File: src/rtl/branch_redirect.sv
// Decode-side fetch redirect controller for AAP branch/jump instructions.
// Optional taken-redirect statistics counter enabled by BRANCH_REDIRECT_STATS_EN.
module branch_redirect #(
  parameter int unsigned DRAIN_CYCLES = 2,
  parameter int unsigned TIMEOUT      = 31
) (
  input  logic        clock,
  input  logic        reset,
  input  logic        stop,
  input  logic [31:0] fetchoutput,
  input  logic [19:0] instruction_rd1,
  input  logic [19:0] previous_programcounter,
  output logic [2:0]  pcjumpenable,
  output logic [8:0]  pcchange,
  output logic [5:0]  pclocation,
  output logic        flush,
  output logic        link_valid,
  output logic [19:0] link_address,
  output logic        redirect_abort,
  output logic [15:0] redirect_count
);

  localparam logic [1:0] S_IDLE     = 2'd0;
  localparam logic [1:0] S_REDIRECT = 2'd1;
  localparam logic [1:0] S_DRAIN    = 2'd2;

  localparam logic [7:0] TIMER_LAST = 8'(TIMEOUT - 1);
  localparam logic [3:0] DRAIN_LAST = 4'(DRAIN_CYCLES - 1);

  logic [1:0]  state;
  logic [7:0]  timer;
  logic [3:0]  drain_cnt;
  logic [19:0] target;
  logic [19:0] link_base;

  logic [15:0] word;
  logic [2:0]  dec_code;
  logic        dec_rel;
  logic [19:0] rel_target;
  logic [19:0] abs_target;
  logic        run;
  logic        match;
  logic        unused_younger;

  assign word           = fetchoutput[31:16];
  assign unused_younger = ^fetchoutput[15:0];
  assign rel_target     = previous_programcounter + {11'b0, word[8:0]} - 20'd1;
  assign abs_target     = {14'b0, word[5:0]};
  assign run            = (stop == 1'b1);
  assign match          = (state == S_REDIRECT) && (instruction_rd1 == target);

  always_comb begin
    dec_code = 3'd0;
    if (!word[15] && word[14:13] == 2'b10) begin
      case (word[12:9])
        4'b0000: dec_code = 3'd1;
        4'b0100: dec_code = 3'd4;
        4'b0010: dec_code = 3'd2;
        4'b0011: dec_code = 3'd3;
        default: dec_code = 3'd0;
      endcase
    end
    dec_rel = (dec_code == 3'd1) || (dec_code == 3'd4);
  end

  always_ff @(posedge clock or negedge reset) begin
    if (!reset) begin
      state          <= S_IDLE;
      timer          <= '0;
      drain_cnt      <= '0;
      target         <= '0;
      link_base      <= '0;
      pcjumpenable   <= '0;
      pcchange       <= '0;
      pclocation     <= '0;
      flush          <= 1'b0;
      link_valid     <= 1'b0;
      link_address   <= '0;
      redirect_abort <= 1'b0;
    end else if (run) begin
      link_valid     <= 1'b0;
      redirect_abort <= 1'b0;
      case (state)
        S_IDLE: begin
          if (dec_code != 3'd0) begin
            state        <= S_REDIRECT;
            pcjumpenable <= dec_code;
            pcchange     <= dec_rel ? word[8:0] : '0;
            pclocation   <= dec_rel ? '0 : word[5:0];
            target       <= dec_rel ? rel_target : abs_target;
            link_base    <= previous_programcounter + 20'd1;
            timer        <= '0;
            flush        <= 1'b1;
          end
        end
        S_REDIRECT: begin
          if (match) begin
            state     <= S_DRAIN;
            drain_cnt <= DRAIN_LAST;
          end else if (timer == TIMER_LAST) begin
            state          <= S_IDLE;
            pcjumpenable   <= '0;
            pcchange       <= '0;
            pclocation     <= '0;
            flush          <= 1'b0;
            redirect_abort <= 1'b1;
          end else begin
            timer <= timer + 8'd1;
          end
        end
        S_DRAIN: begin
          if (drain_cnt == '0) begin
            state        <= S_IDLE;
            pcjumpenable <= '0;
            pcchange     <= '0;
            pclocation   <= '0;
            flush        <= 1'b0;
            if (pcjumpenable == 3'd3 || pcjumpenable == 3'd4) begin
              link_valid   <= 1'b1;
              link_address <= link_base;
            end
          end else begin
            drain_cnt <= drain_cnt - 4'd1;
          end
        end
        default: state <= S_IDLE;
      endcase
    end
  end

`ifdef BRANCH_REDIRECT_STATS_EN
  // Counts only completed redirects (REDIRECT->DRAIN); aborts never reach this path.
  always_ff @(posedge clock or negedge reset) begin
    if (!reset)
      redirect_count <= '0;
    else if (run && match && redirect_count != 16'hFFFF)
      redirect_count <= redirect_count + 16'd1;
  end
`else
  assign redirect_count = 16'h0000;
`endif

endmodule

File: config.mk
export PLATFORM = asap7
export DESIGN_NAME = branch_redirect
export DESIGN_NICKNAME = d
export VERILOG_FILES = /design/src/rtl/branch_redirect.sv
export SDC_FILE = /design/constraint.sdc
export NUM_CORES = 1
export LEC_CHECK = 0
export BUFFER_PORTS_ARGS = -buffer_cell BUFx2_ASAP7_75t_R
export CAP_MARGIN = 25
export CELL_PAD_IN_SITES_DETAIL_PLACEMENT = 0
export CELL_PAD_IN_SITES_GLOBAL_PLACEMENT = 1
export CORE_ASPECT_RATIO = 0.5
export CORE_UTILIZATION = 40
export CORNER = TC
export DETAILED_ROUTE_END_ITERATION = 12
export GPL_TIMING_DRIVEN = 0
export PLACE_DENSITY_LB_ADDON = 0.3
export SKIP_LAST_GASP = 1
export SYNTH_ARGS = -nofsm -noshare
export SYNTH_HDL_FRONTEND = slang
export SYNTH_SLANG_ARGS = --single-unit
export TNS_END_PERCENT = 10
File: constraint.sdc
# times in ps, capacitances in fF
create_clock -name clock -period 460 [get_ports clock]
set_input_delay 69 -clock clock [delete_from_list [all_inputs] [get_ports clock]]
set_output_delay 69 -clock clock [all_outputs]
set_load 3 [all_outputs]
# After elaboration in Yosys (flattened, before gate mapping)
# Index checks and enable logic that the tools add are counted.
[classes] n_mux=43 addsub=5 n_reduce_logical=18 eq_ne=20
[ops] operator="9-bit two-way mux" n=5
[ops] operator="6-bit two-way mux" n=5
[ops] operator="9-bit one-hot mux with 3 select lines" n=1
[ops] operator="8-bit two-way mux" n=3
[ops] operator="20-bit by 1-bit adder with 20-bit output, second input constant" n=1
[ops] operator="20-bit by 9-bit adder with 20-bit output" n=1
[ops] operator="20-bit equality test" n=1
[ops] operator="20-bit two-way mux" n=1
[ops] operator="20-bit by 1-bit subtractor with 20-bit output, second input constant" n=1
[ops] operator="6-bit one-hot mux with 3 select lines" n=1
[ops] operator="8-bit one-hot mux with 2 select lines" n=1
[ops] operator="3-bit two-way mux" n=5
[ops] operator="2-bit inequality test, second input constant" n=6
[ops] operator="3-bit one-hot mux with 4 select lines" n=1
[ops] operator="4-bit AND reduction" n=3
[ops] operator="1-bit two-way mux" n=10
[ops] operator="3-bit one-hot mux with 3 select lines" n=1
[ops] operator="8-bit by 1-bit adder with 8-bit output, second input constant" n=1
[ops] operator="4-bit by 2-bit equality test with 1-bit output, second input constant" n=2
[ops] operator="8-bit by 5-bit equality test with 1-bit output, second input constant" n=1
[ops] operator="4-bit logical NOT" n=2
[ops] operator="2-bit two-way mux" n=4
[ops] operator="4-bit two-way mux" n=2
[ops] operator="4-bit one-hot mux with 2 select lines" n=1
[ops] operator="other kinds (20)" n=26
[word_totals] elab_cells=98 input_bits=75 out_inout_bits=57 ff_bits=95

# Depth between registers and ports, before layout
# Gate-level depths: netlist of the first run.
[depth] depth_word=8 mapped_depth=10 mapped_depth_nobuf=9

# Worst setup path before layout of the first run
# OpenSTA, ideal clock, no wires.
[synth_path] path_type="input port to flip-flop" startpoint="input previous_programcounter[0]" endpoint="register link_base[19]" required_time_ps=441.2 setup_time_ps=18.8 path_buffers=1 setup_slack_ps=106.1 stages=8 arrival_time_ps=335.0 path_cell_list="BUFx3 -> AND5x2 -> AND5x2 -> AND4x2 -> AND3x2 -> AND4x1 -> XOR2x1 -> OA21x2"
[synth_via] elab_chain_len=1
[synth_lines] item="from (decl)" line="12" source="input logic [19:0] previous_programcounter,"
[synth_lines] item="20-bit by 1-bit adder with 20-bit output" line="91" source="link_base <= previous_programcounter + 20'd1;"
[synth_lines] item="to (signal assigned)" line="91"
[synth_lines] item="to (decl)" line="34" source="logic [19:0] link_base;"
# Every way passes these cells.
# A chain may end at the register's enable or synchronous reset.

# Worst setup path after layout of the first run
[layout_path] startpoint="register target[0]" endpoint="register pcchange[3]"
[layout_via] elab_chain_len=4
[layout_lines] item="from (decl)" line="33" source="logic [19:0] target;"
[layout_lines] item="from (signal assigned)" line="90" source="target <= dec_rel ? rel_target : abs_target;"
[layout_lines] item="20-bit equality test" line="50" source="assign match = (state == S_REDIRECT) && (instruction_rd1 == target);"
[layout_lines] item="1-bit logical AND" line="50"
[layout_lines] item="2-bit inequality test (no line)"
[layout_lines] item="6-bit AND reduction (no line)"
[layout_lines] item="to (signal assigned)" line="88" source="pcchange <= dec_rel ? word[8:0] : '0;"
[layout_lines] item="to (decl)" line="14" source="output logic [8:0] pcchange,"
# Every way passes these cells.

==> reports/qor.txt, run 1 <==
fin util: 48.42%
DR WL/cell: 2.152 µm
number of cell rows: 39
io pins: 132
Max-Cap Viols: 0
setup repair after global routing missed its margin: false
Post-CTS Setup Inserts: 0
Switch Pwr: 0.2950 mW
GPL Wtd Cong: 0.5650
CP startpoint: target[0]
final setup fails: 0
first-pass GRT wire length: 3216 µm
Flop pwr share: 39.6%
Die H: 12.81 µm
crit end category: flip-flop
wl on M2: 838 µm
Fill cells: 1,223
#FFs+latches synth: 95
Starting DRT DRC Count: 155
CTS tree: built
Initial Utilization: 41.13%
Max-slew headroom: 59.44%
WL final: 2068 µm
Max IR drop VDD: 0.002669 V
DR WL M3: 960 µm
final layout net count: 954
R2R cell count: 8
Gate power share: 38.7%
dpl cell area: 107.6 µm²
DRT Pass-1 Iters: 4
Skew-Pair Late Insertion Delay: 57 ps
Worst-path clk slew: 20 ps
CTS buffer count: 9
CP max-delay cell: DFFASRHQNx1
DIE AREA: 302.7 µm²
Design Area, Final: 110.1 µm²
Required @ worst endpoint: 498 ps
syn_area_per_cell: 0.1398 µm²
Layout area overhead: 17.74%
Global Route Usage Sum: 8.342%
Final Max Slew Viols: 0
Worst Skew: 4.404 ps
largest net degree at the start of global routing: 36
Die Wd: 23.63 µm
Syn Std Cell Area: 93.55 µm²
# DRC: 0
post-route non-filler standard cell count: 961
Reg-to-Reg Start: target[0]
Clk pwr share: 21.7%
Congestion Overflow GR: 0
worst slew pin tran: 129.8 ps
maximum buffer depth of the clock tree: 2
post-cts resize count: 0
H-tree Lvls: 3
Overall Power: 0.8183 mW
vias in the first global route: 6,361
port bufs: 87
slowest cell delay on critical path: 69 ps
Worst EP arrival: 409 ps
Post-Synthesis Cells: 669
core area: 227.4 µm²
register area share after synthesis: 38.50%
placed cell count: 945
Power Density: 7430 nW/µm²
TritonCTS Sinks: 95
critical-path maximum fanout: 10
post-DP HPWL: 1681 µm
share of cells above drive strength 1: 37.83%
Sw Share: 36.05%
routed wl M4: 153 µm
status: completed
Pint: 0.5232 mW
via count: 6,828
min-delay worst type: in2async
ANT cells: 0
critical path class: reg2reg
Leakage: 81.79 nW
post-synth cell types: 39
TNS Setup: 0 ps
final worst path period share: 80.76%
Final Hold Viols: 0
post-route minimum period: 371.5 ps
crit-path cells: XOR2x2 -> AND4x1 -> AND5x1 -> NAND2x1 -> AND3x1 -> OAI21x1 -> BUFx2 -> AO22x1
startpoint class of the critical path: flip-flop
CTS Root Cell: BUFx8
Vias/cell: 7.105
Yosys warning total: 1
Highest Clock Rate: 2692 MHz
cts hold-fix bufs: 0
DRT antenna net count: 0
==> cell families (layout without fill, tap and decap cells) <==
| group | after synthesis | in the layout | synth area share [%] |
|---|---|---|---|
| simple gates | 187 | 187 | 18.98 |
| xor+xnor | 72 | 72 | 12.38 |
| flops | 95 | 95 | 38.50 |
| fa+ha+maj | 1 | 1 | 0.2182 |
| compound gates | 180 | 180 | 21.56 |
| buf+inv | 132 | 237 | 8.276 |
| other cells | 2 | 111 | 0.09352 |
==> synthesized netlist by cell type <==
cell type    count  share of area, %
AND2x2          17               1.6
AND3x1          24               2.2
AND3x2           1              0.11
AND4x1          15               1.6
AND4x2           1              0.12
AND5x1           8               1.0
AND5x2           2              0.62
AO211x2          2              0.50
AO21x1          35               3.3
AO221x1          3              0.47
AO22x1          15               2.1
AO32x1          13               1.6
AOI211x1         4              0.75
AOI21x1         19               2.4
BUFx2           43               3.4
BUFx3            8              0.75
BUFx4            2              0.22
BUFx4f           2              0.25
BUFx6f           1              0.16
DFFASRHQNx1     95                38
FAx1             1              0.22
INVx1           76               3.6
NAND2x1         51               4.8
NAND3x1          2              0.34
NOR2x1          20               1.9
NOR3x1           2              0.34
OA211x2          7              0.87
OA21x2          60               6.5
OAI21x1         12               1.5
OAI22x1         10               1.6
OR2x2           13               1.2
OR3x1           21               2.0
OR4x1            6              0.65
OR5x1            4              0.50
TIEHIx1          1             0.047
TIELOx1          1             0.047
XNOR2x2         35               6.0
XOR2x1           2              0.37
XOR2x2          35               6.0
==> stage by stage <==
stage | setup slack, ps | hold WS, ps
2_1_floorplan | 106.1 | 47.84
3_3_place_gp | 78.61 | 55.32
3_5_place_dp | 77.40 | 55.22
4_1_cts | 92.07 | 22.86
5_1_grt | 77.99 | 23.84
6_report | 88.52 | 22.04
==> metal layers <==
| layer | GRT usage (%) | vias up |
|---|---|---|
| M1 | - | 2563 |
| M2 | 19.94 | 3772 |
| M3 | 15.73 | 372 |
| M4 | 2.171 | 119 |
| M5 | 3.195 | 2 |
| M6 | 0 | 0 |
| M7 | 0 | - |
==> layout by cell type (no fill, tap or decap), types with 20 or more instances in the layout <==
| cell | netlist | routed |
|---|---|---|
| XNOR2x2 | 35 | 35 |
| NOR2x1 | 20 | 20 |
| OR3x1 | 21 | 21 |
| BUFx2 | 43 | 129 |
| AO21x1 | 35 | 35 |
| TIEHIx1 | 1 | 95 |
| OA21x2 | 60 | 60 |
| INVx1 | 76 | 76 |
| NAND2x1 | 51 | 51 |
| DFFASRHQNx1 | 95 | 95 |
| XOR2x2 | 35 | 35 |
| AND3x1 | 24 | 24 |
==> sequential cells by signal (all words and copies together), names as in the netlist, 3 cells and up <==
name	cells
pcjumpenable	3
pcchange	9
drain_cnt	4
link_address	20
target	20
link_base	20
pclocation	6
timer	8
==> power by group through the flow <==
stage	Combinational, mW	Clock (mW)	Sequential, mW
finish	0.317	0.178	0.324
detailed placement	0.316	0	0.330
global route	0.333	0.188	0.328
global placement	0.313	0	0.330
CTS	0.317	0.180	0.325
floorplan	0.266	0	0.323
==> critical path: cells and delay by family, from the launching register on <==
kind,cells,cell delay [ps]
AO/OA/AOI/OAI,2,63
buffers and inverters,1,42
flip-flops,1,69
XOR/XNOR,1,42
AND/OR/NAND/NOR,4,132
==> area by class of cell <==
| cell class | instances | area (µm²) | area share, % |
|---|---|---|---|
| Multi-Input combinational cell | 440 | 49.70 | 45.13 |
| Sequential cell | 95 | 36.01 | 32.70 |
| Timing Repair Buffer | 89 | 6.998 | 6.354 |
| Tie cell | 111 | 4.855 | 4.408 |
| Buffer | 56 | 4.418 | 4.011 |
| Inverter | 76 | 3.324 | 3.018 |
| Tap cell | 78 | 2.274 | 2.065 |
| Clock buffer | 10 | 1.750 | 1.589 |
| Clock inverter | 6 | 0.8019 | 0.7281 |
==> path summary, 6_finish.rpt <==
path	end	slack, ps
max	pcchange[3]	89
min	link_base[18]	22
max reg2reg	pcchange[3]	89
min reg2reg	drain_cnt[3]	54
max in group asynchronous	drain_cnt[1]	349
min in group clock	link_base[0]	32
(Power assumes the default switching activity.)
==> run 2: changes to the inputs <==
ABC_AREA = 1   (was not set)
clock period = 310 ps   (was 460 ps; I/O delays follow)
==> run 2 against run 1 <==
Against the previous run:
- die area increased by 7.3%
- maximum frequency increased by 11%
- clock power is 53% higher
- global-route usage barely moved
- clock skew fell by 0.33 ps
- critical path type unchanged
- wire length rose by 4.0%
- the flow now finishes with violations (negative setup slack)
- largest cell class unchanged
==> reports/qor.txt, run 2 <==
status: finished with violations
failing checks: negative setup slack
worst slew pin tran: 97.09 ps (-32.69 ps)
crit-path cells: XNOR2x1 -> OR4x1 -> OR3x1 -> NOR2x2 -> INVx2 -> NAND2x1 -> AOI21x1 -> BUFx6f -> BUFx12f -> OAI21x1
number of cell rows: 41 (+5.1%)
CP startpoint: target[0]
Max-slew headroom: 69.66% (+10 points)
H-tree Lvls: 3 (unchanged)
critical-path maximum fanout: 10 (unchanged)
crit end category: flip-flop
WHS: 9.208 ps (-12.83 ps)
r2r setup slk: -25 ps (-113 ps)
Synth top area share: 35.54% (-3.0 points)
M4 Use GR: 2.655% (+0.48 points)
DRT antenna net count: 0 (unchanged)
min-delay worst type: in2reg
Layout area overhead: 18.59%
WP depth: 10 (+2)
GPL Wtd Cong: 0.5656 (+0.11%)
Worst EP arrival: 374 ps (-35 ps)
CP endpoint: pcchange[7]
Yosys warning total: 1 (unchanged)
Reg-to-Reg Start: target[0]
Max IR drop VDD: 0.004289 V (+61%)
startpoint class of the critical path: flip-flop
worst flop-to-flop path endpoint: pcchange[7]
final worst path period share: 108.0% (+27 points)
fin worst setup slack: -24.69 ps (-113.2 ps)
via count: 7,175 (+5.1%)
largest net degree at the start of global routing: 43 (+19%)
ANT cells: 0 (unchanged)
#FFs+latches synth: 95 (unchanged)
CTS Root Cell: BUFx8
Congestion Overflow GR: 0 (unchanged)
final setup fails: 25 (+25)
Worst-path clk slew: 21 ps (about the same)
setup repair after global routing missed its margin: true
fin util: 48.32% (-0.10 points)
Leakage: 90.92 nW (+11%)
critical path class: reg2reg
Fill cells: 1,373 (+12%)
CTS tree: built
Global Route Usage Sum: 8.327% (-0.015 points)
TritonCTS Sinks: 95 (unchanged)
commonest non-fill, non-tap cell in the layout: INVx1
R2R cell count: 10 (+2)
Synth area leader: DFFASRHQNx1
DR WL/cell: 1.977 µm (-8.1%)
Die H: 13.25 µm (+3.4%)
slowest cell delay on critical path: 70 ps (+2 ps)
Highest Clock Rate: 2988 MHz (+11%)
core area: 248.7 µm² (+9.3%)
Initial Utilization: 40.75% (-0.38 points)
Synth Flop Type: DFFASRHQNx1
post-synth cell types: 42 (+7.7%)
Worst Skew: 4.079 ps (-0.3252 ps)
io pins: 132 (unchanged)
CTS buffer count: 9 (unchanged)
post-route minimum period: 334.7 ps (-36.79 ps)
M3 usage: 15.45% (-0.28 points)
first-pass GRT wire length: 3393 µm (+5.5%)
Die Wd: 24.51 µm (+3.7%)
maximum buffer depth of the clock tree: 2 (unchanged)
commonest cells after routing, fill and taps aside: INVx1 (123), BUFx2 (117), DFFASRHQNx1 (95), TIEHIx1 (95), OAI21x1 (77)
Skew-Pair Late Insertion Delay: 59 ps (+2 ps)
GR peak layer: M2
Post-Synthesis Cells: 782 (+17%)
DIE AREA: 324.8 µm² (+7.3%)
dpl cell area: 116.1 µm² (+7.9%)
Synth area leaders: DFFASRHQNx1 (36%), OAI21x1 (8.9%), AO21x1 (6.0%), INVx1 (5.4%), NOR2x1 (5.4%)
biggest regs: link_address (20), link_base (20), target (20)
Vias/cell: 6.595 (-7.2%)
register area share after synthesis: 35.54% (-3.0 points)
DRT Pass-1 Iters: 3 (-1)
placed cell count: 1,063 (+12%)
Starting DRT DRC Count: 129 (-17%)
Design Area, Final: 120.2 µm² (+9.1%)
crit path buf inv count: 3 (+2)
Overall Power: 1.419 mW (+73%)
Final Hold Viols: 0 (unchanged)
most frequent cell after synthesis: INVx1
syn_area_per_cell: 0.1296 µm² (-7.3%)
Max-Cap Viols: 0 (unchanged)
M2 global-route usage: 20.13% (+0.19 points)
CP max-delay cell: DFFASRHQNx1
WL final: 2151 µm (+4.0%)
post-DP HPWL: 1743 µm (+3.7%)
final layout net count: 1,077 (+13%)
Async S/R FF share, synth: 100.0% (unchanged)
Power Density: 11,810 nW/µm² (+59%)
# DRC: 0 (unchanged)
post-route non-filler standard cell count: 1,088 (+13%)
Final Max Slew Viols: 0 (unchanged)
Required @ worst endpoint: 350 ps (-148 ps)
Post-synth top cells: INVx1 (124), DFFASRHQNx1 (95), OAI21x1 (77)
share of cells above drive strength 1: 28.43% (-9.4 points)
vias in the first global route: 6,839 (+7.5%)
port bufs: 88 (+1.1%)
Syn Std Cell Area: 101.3 µm² (+8.3%)
Worst path top cell family by delay: simple AND/OR/NAND/NOR gates
run 2: logic make-up (layout without fill, tap and decap cells):
group	count (synthesis)	after routing	share of synthesized area, %
simple gates	244	244	23.24
compound gates	204	204	21.60
buf+inv	178	293	10.00
flops	95	95	35.54
xor+xnor	58	58	9.338
other cells	2	111	0.08633
fa+ha+maj	1	1	0.2014
run 2: what timing repair did:
| item | 4_1_cts | 5_1_grt |
|---|---|---|
| pin swaps | 3 | 3 |
| endpoints found under the setup margin | 30 | 35 |
| resized for setup | 0 | 0 |
| setup buffers | 5 | 2 |
| hold buffers | 2 | 0 |
| endpoints found under the hold margin | 14 | 0 |
run 2: routing by layer:
| layer | routed length (µm) | share of wire [%] |
|---|---|---|
| M7 | 0 | 0 |
| M5 | 102 | 4.7 |
| M6 | 0 | 0 |
| M4 | 154 | 7.2 |
| M2 | 901 | 42 |
| M3 | 993 | 46 |
run 2: worst min path at each step:
stage                               start  cells past startpoint            to  slack, ps
after floorplan                     reset                      0  drain_cnt[0]         25
after global placement       drain_cnt[3]                      1  drain_cnt[3]         55
after detailed placement            reset                      1   pcchange[4]         50
after CTS                 fetchoutput[19]                      3   pcchange[3]          7
after global routing      fetchoutput[19]                      3   pcchange[3]          8
final                     fetchoutput[19]                      3   pcchange[3]          9
run 2: final cells by class:
class	count	area (µm²)	area share, %
multi-input combinational	507	55.16	45.90
tap	82	2.391	1.990
tie	111	4.855	4.040
sequential	95	36.01	29.97
clock inverter	7	1.633	1.359
inverter	132	5.992	4.987
clock buffer	9	1.575	1.310
buffer	46	4.374	3.640
timing repair buffer	99	8.179	6.807
run 2: report_power, final:
group          total, mW  leakage, nW  internal [mW]  switching [mW]
logic              0.615         72.2          0.275           0.340
clock network      0.272         3.25          0.116           0.155
registers          0.532         15.5          0.446          0.0862
total               1.42         90.9          0.837           0.581
run 2: worst min-delay path: cells and delay by family:
| kind | cells | cell delay, ps |
|---|---|---|
| AND/OR/NAND/NOR | 1 | 13 |
| AO/OA/AOI/OAI | 1 | 8 |
| buffers and inverters | 1 | 15 |
run 2: stage by stage:
stage	TNS (ps)	setup WS, ps
final	-519.4	-24.69
after global routing	-706.9	-31.82
after CTS	-436.3	-21.78
after detailed placement	-1080	-56.47
after global placement	-1035	-53.92
after floorplan	-5.707	-5.707
==> run 3: changes to the inputs <==
TNS_END_PERCENT = 1   (was 10)
==> run 3 against run 2 <==
Against the previous run:
- largest power group unchanged
- highest routed layer unchanged
- flip-flop and latch count stayed put
- non-clock buffer count stayed put
- critical endpoint unchanged
- the run still ends with negative setup slack unresolved
- register-to-register slack hardly changed
- final area stayed put
- combinational power hardly changed
- worst hold slack hardly changed
- clock skew is 0.067 ps lower
- final cell count stayed put
- power hardly changed
- die area stayed put
- clock-buffer cell count stayed put
==> reports/qor.txt, run 3 (synthesized netlist as in run 2, its figures left out) <==
status: finished with violations
failing checks: negative setup slack
worst slew pin tran: 97.92 ps (+0.8311 ps)
Gate power share: 43.3% (about the same)
Required @ worst endpoint: 350 ps (about the same)
crit-path cells: XNOR2x1 -> OR4x1 -> OR3x1 -> NOR2x2 -> INVx2 -> NAND2x1 -> AOI21x1 -> BUFx6f -> BUFx12f -> OAI21x1
final worst path period share: 108.0% (about the same)
Worst path top cell family by delay: simple AND/OR/NAND/NOR gates
Layout area overhead: 18.59% (unchanged)
setup repair after global routing missed its margin: true
post-DP HPWL: 1743 µm (unchanged)
Die Wd: 24.51 µm (unchanged)
Max-Cap Viols: 0 (unchanged)
Hold Path End: pcchange[3]
largest net degree at the start of global routing: 43 (unchanged)
CTS buffer count: 9 (unchanged)
share of cells above drive strength 1: 28.43% (unchanged)
Final Hold Viols: 0 (unchanged)
io pins: 132 (unchanged)
final layout net count: 1,077 (unchanged)
Overall Power: 1.418 mW (about the same)
Initial Utilization: 40.75% (unchanged)
Vias/cell: 6.585 (-0.14%)
Die H: 13.25 µm (unchanged)
core area: 248.7 µm² (unchanged)
worst flop-to-flop path endpoint: pcchange[7]
final setup fails: 25 (unchanged)
WP depth: 10 (unchanged)
slowest cell delay on critical path: 70 ps (about the same)
post-cts resize count: 0 (unchanged)
ANT cells: 0 (unchanged)
Worst Skew: 4.012 ps (-0.06709 ps)
critical-path maximum fanout: 10 (unchanged)
wl on M2: 902 µm (+0.11%)
Worst-path clk slew: 21 ps (about the same)
# DRC: 0 (unchanged)
post-route non-filler standard cell count: 1,088 (unchanged)
TritonCTS Sinks: 95 (unchanged)
port bufs: 88 (unchanged)
Power Density: 11,800 nW/µm² (about the same)
fin worst setup slack: -24.82 ps (-0.1289 ps)
DR WL M3: 994 µm (+0.10%)
DRT antenna net count: 0 (unchanged)
Flop pwr share: 37.5% (about the same)
Starting DRT DRC Count: 128 (-0.78%)
post-route minimum period: 334.8 ps (+0.1289 ps)
Leakage: 90.92 nW (unchanged)
Hold Startpoint: fetchoutput[19]
DR WL/cell: 1.977 µm (unchanged)
min-delay worst type: in2reg
Clk pwr share: 19.1% (about the same)
Reg-to-Reg Start: target[0]
Final Max Slew Viols: 0 (unchanged)
first-pass GRT wire length: 3393 µm (unchanged)
Worst EP arrival: 374 ps (about the same)
GPL Wtd Cong: 0.5656 (unchanged)
via count: 7,165 (-0.14%)
Sw Share: 40.96% (about the same)
commonest non-fill, non-tap cell in the layout: INVx1
Pint: 0.8373 mW (about the same)
Fill cells: 1,373 (unchanged)
crit end category: flip-flop
r2r setup slk: -25 ps (about the same)
TNS Setup: -521.4 ps (-2.023 ps)
DIE AREA: 324.8 µm² (unchanged)
CTS tree: built
number of cell rows: 41 (unchanged)
Max-slew headroom: 69.40% (-0.26 points)
WHS: 9.173 ps (-0.03430 ps)
maximum buffer depth of the clock tree: 2 (unchanged)
hold path depth: 3 (unchanged)
DRT Pass-1 Iters: 3 (unchanged)
placed cell count: 1,063 (unchanged)
R2R cell count: 10 (unchanged)
Max IR drop VDD: 0.004279 V (-0.25%)
routed wl M4: 151 µm (-1.9%)
startpoint class of the critical path: flip-flop
CTS Root Cell: BUFx8
vias in the first global route: 6,839 (unchanged)
WL final: 2151 µm (unchanged)
H-tree Lvls: 3 (unchanged)
Switch Pwr: 0.5809 mW (about the same)
Congestion Overflow GR: 0 (unchanged)
crit path buf inv count: 3 (unchanged)
commonest cells after routing, fill and taps aside: INVx1 (123), BUFx2 (117), DFFASRHQNx1 (95), TIEHIx1 (95), OAI21x1 (77)
critical path class: reg2reg
biggest regs: link_address (20), link_base (20), target (20)
Global Route Usage Sum: 8.327% (unchanged)
CP max-delay cell: DFFASRHQNx1
Highest Clock Rate: 2987 MHz (about the same)
Skew-Pair Late Insertion Delay: 59 ps (about the same)
[run 3: worst min-delay path: stages]
cell and delay (ps):
BUFx6f 15, NAND2x1 13, OAI21x1 8
[run 3: how the worst max path moves through the flow]
stage	start	endpoint
2_1_floorplan	previous_programcounter[0]	target[9]
3_3_place_gp	previous_programcounter[1]	target[9]
3_5_place_dp	previous_programcounter[1]	target[9]
4_1_cts	target[3]	pcchange[7]
5_1_grt	target[0]	pcchange[7]
6_report	target[0]	pcchange[7]
[run 3: layout make-up]
class / count / area (µm²) / area share [%]
clock inverter: 7 / 1.633 / 1.359
buffer: 46 / 4.374 / 3.640
tie: 111 / 4.855 / 4.040
tap: 82 / 2.391 / 1.990
multi-input combinational: 507 / 55.16 / 45.90
timing repair buffer: 99 / 8.179 / 6.807
inverter: 132 / 5.992 / 4.987
sequential: 95 / 36.01 / 29.97
clock buffer: 9 / 1.575 / 1.310
[run 3: routing by layer]
metal	GRT usage (%)	up-vias	part of all wire, %
M1	-	2780	-
M2	20.13	3968	42
M3	15.45	304	46
M4	2.655	113	7.0
M5	2.904	0	4.8
M6	0	0	0
M7	0	-	0
[run 3: timing repair]
item | 4_1_cts | 5_1_grt
pin swaps | 3 | 3
endpoints found under the setup margin | 30 | 35
endpoints found under the hold margin | 14 | 0
hold buffers | 2 | 0
setup buffers | 5 | 2
[run 3: power by group through the flow]
stage / logic, mW / clock network, mW / registers, mW
finish: 0.615 / 0.272 / 0.532
global route: 0.647 / 0.290 / 0.539
floorplan: 0.492 / 0 / 0.530
detailed placement: 0.601 / 0 / 0.542
global placement: 0.591 / 0 / 0.542
CTS: 0.617 / 0.278 / 0.533
[run 3: through the flow]
stage | instance area [µm²] | util (%) | setup slack, ps
2_1_floorplan | 106.4 | - | -5.707
6_report | 120.2 | 48.32 | -24.82
3_3_place_gp | 115.2 | 46.32 | -53.92
4_1_cts | 119.9 | 48.23 | -21.78
3_5_place_dp | 116.1 | 46.68 | -56.47
5_1_grt | 120.2 | 48.32 | -31.82
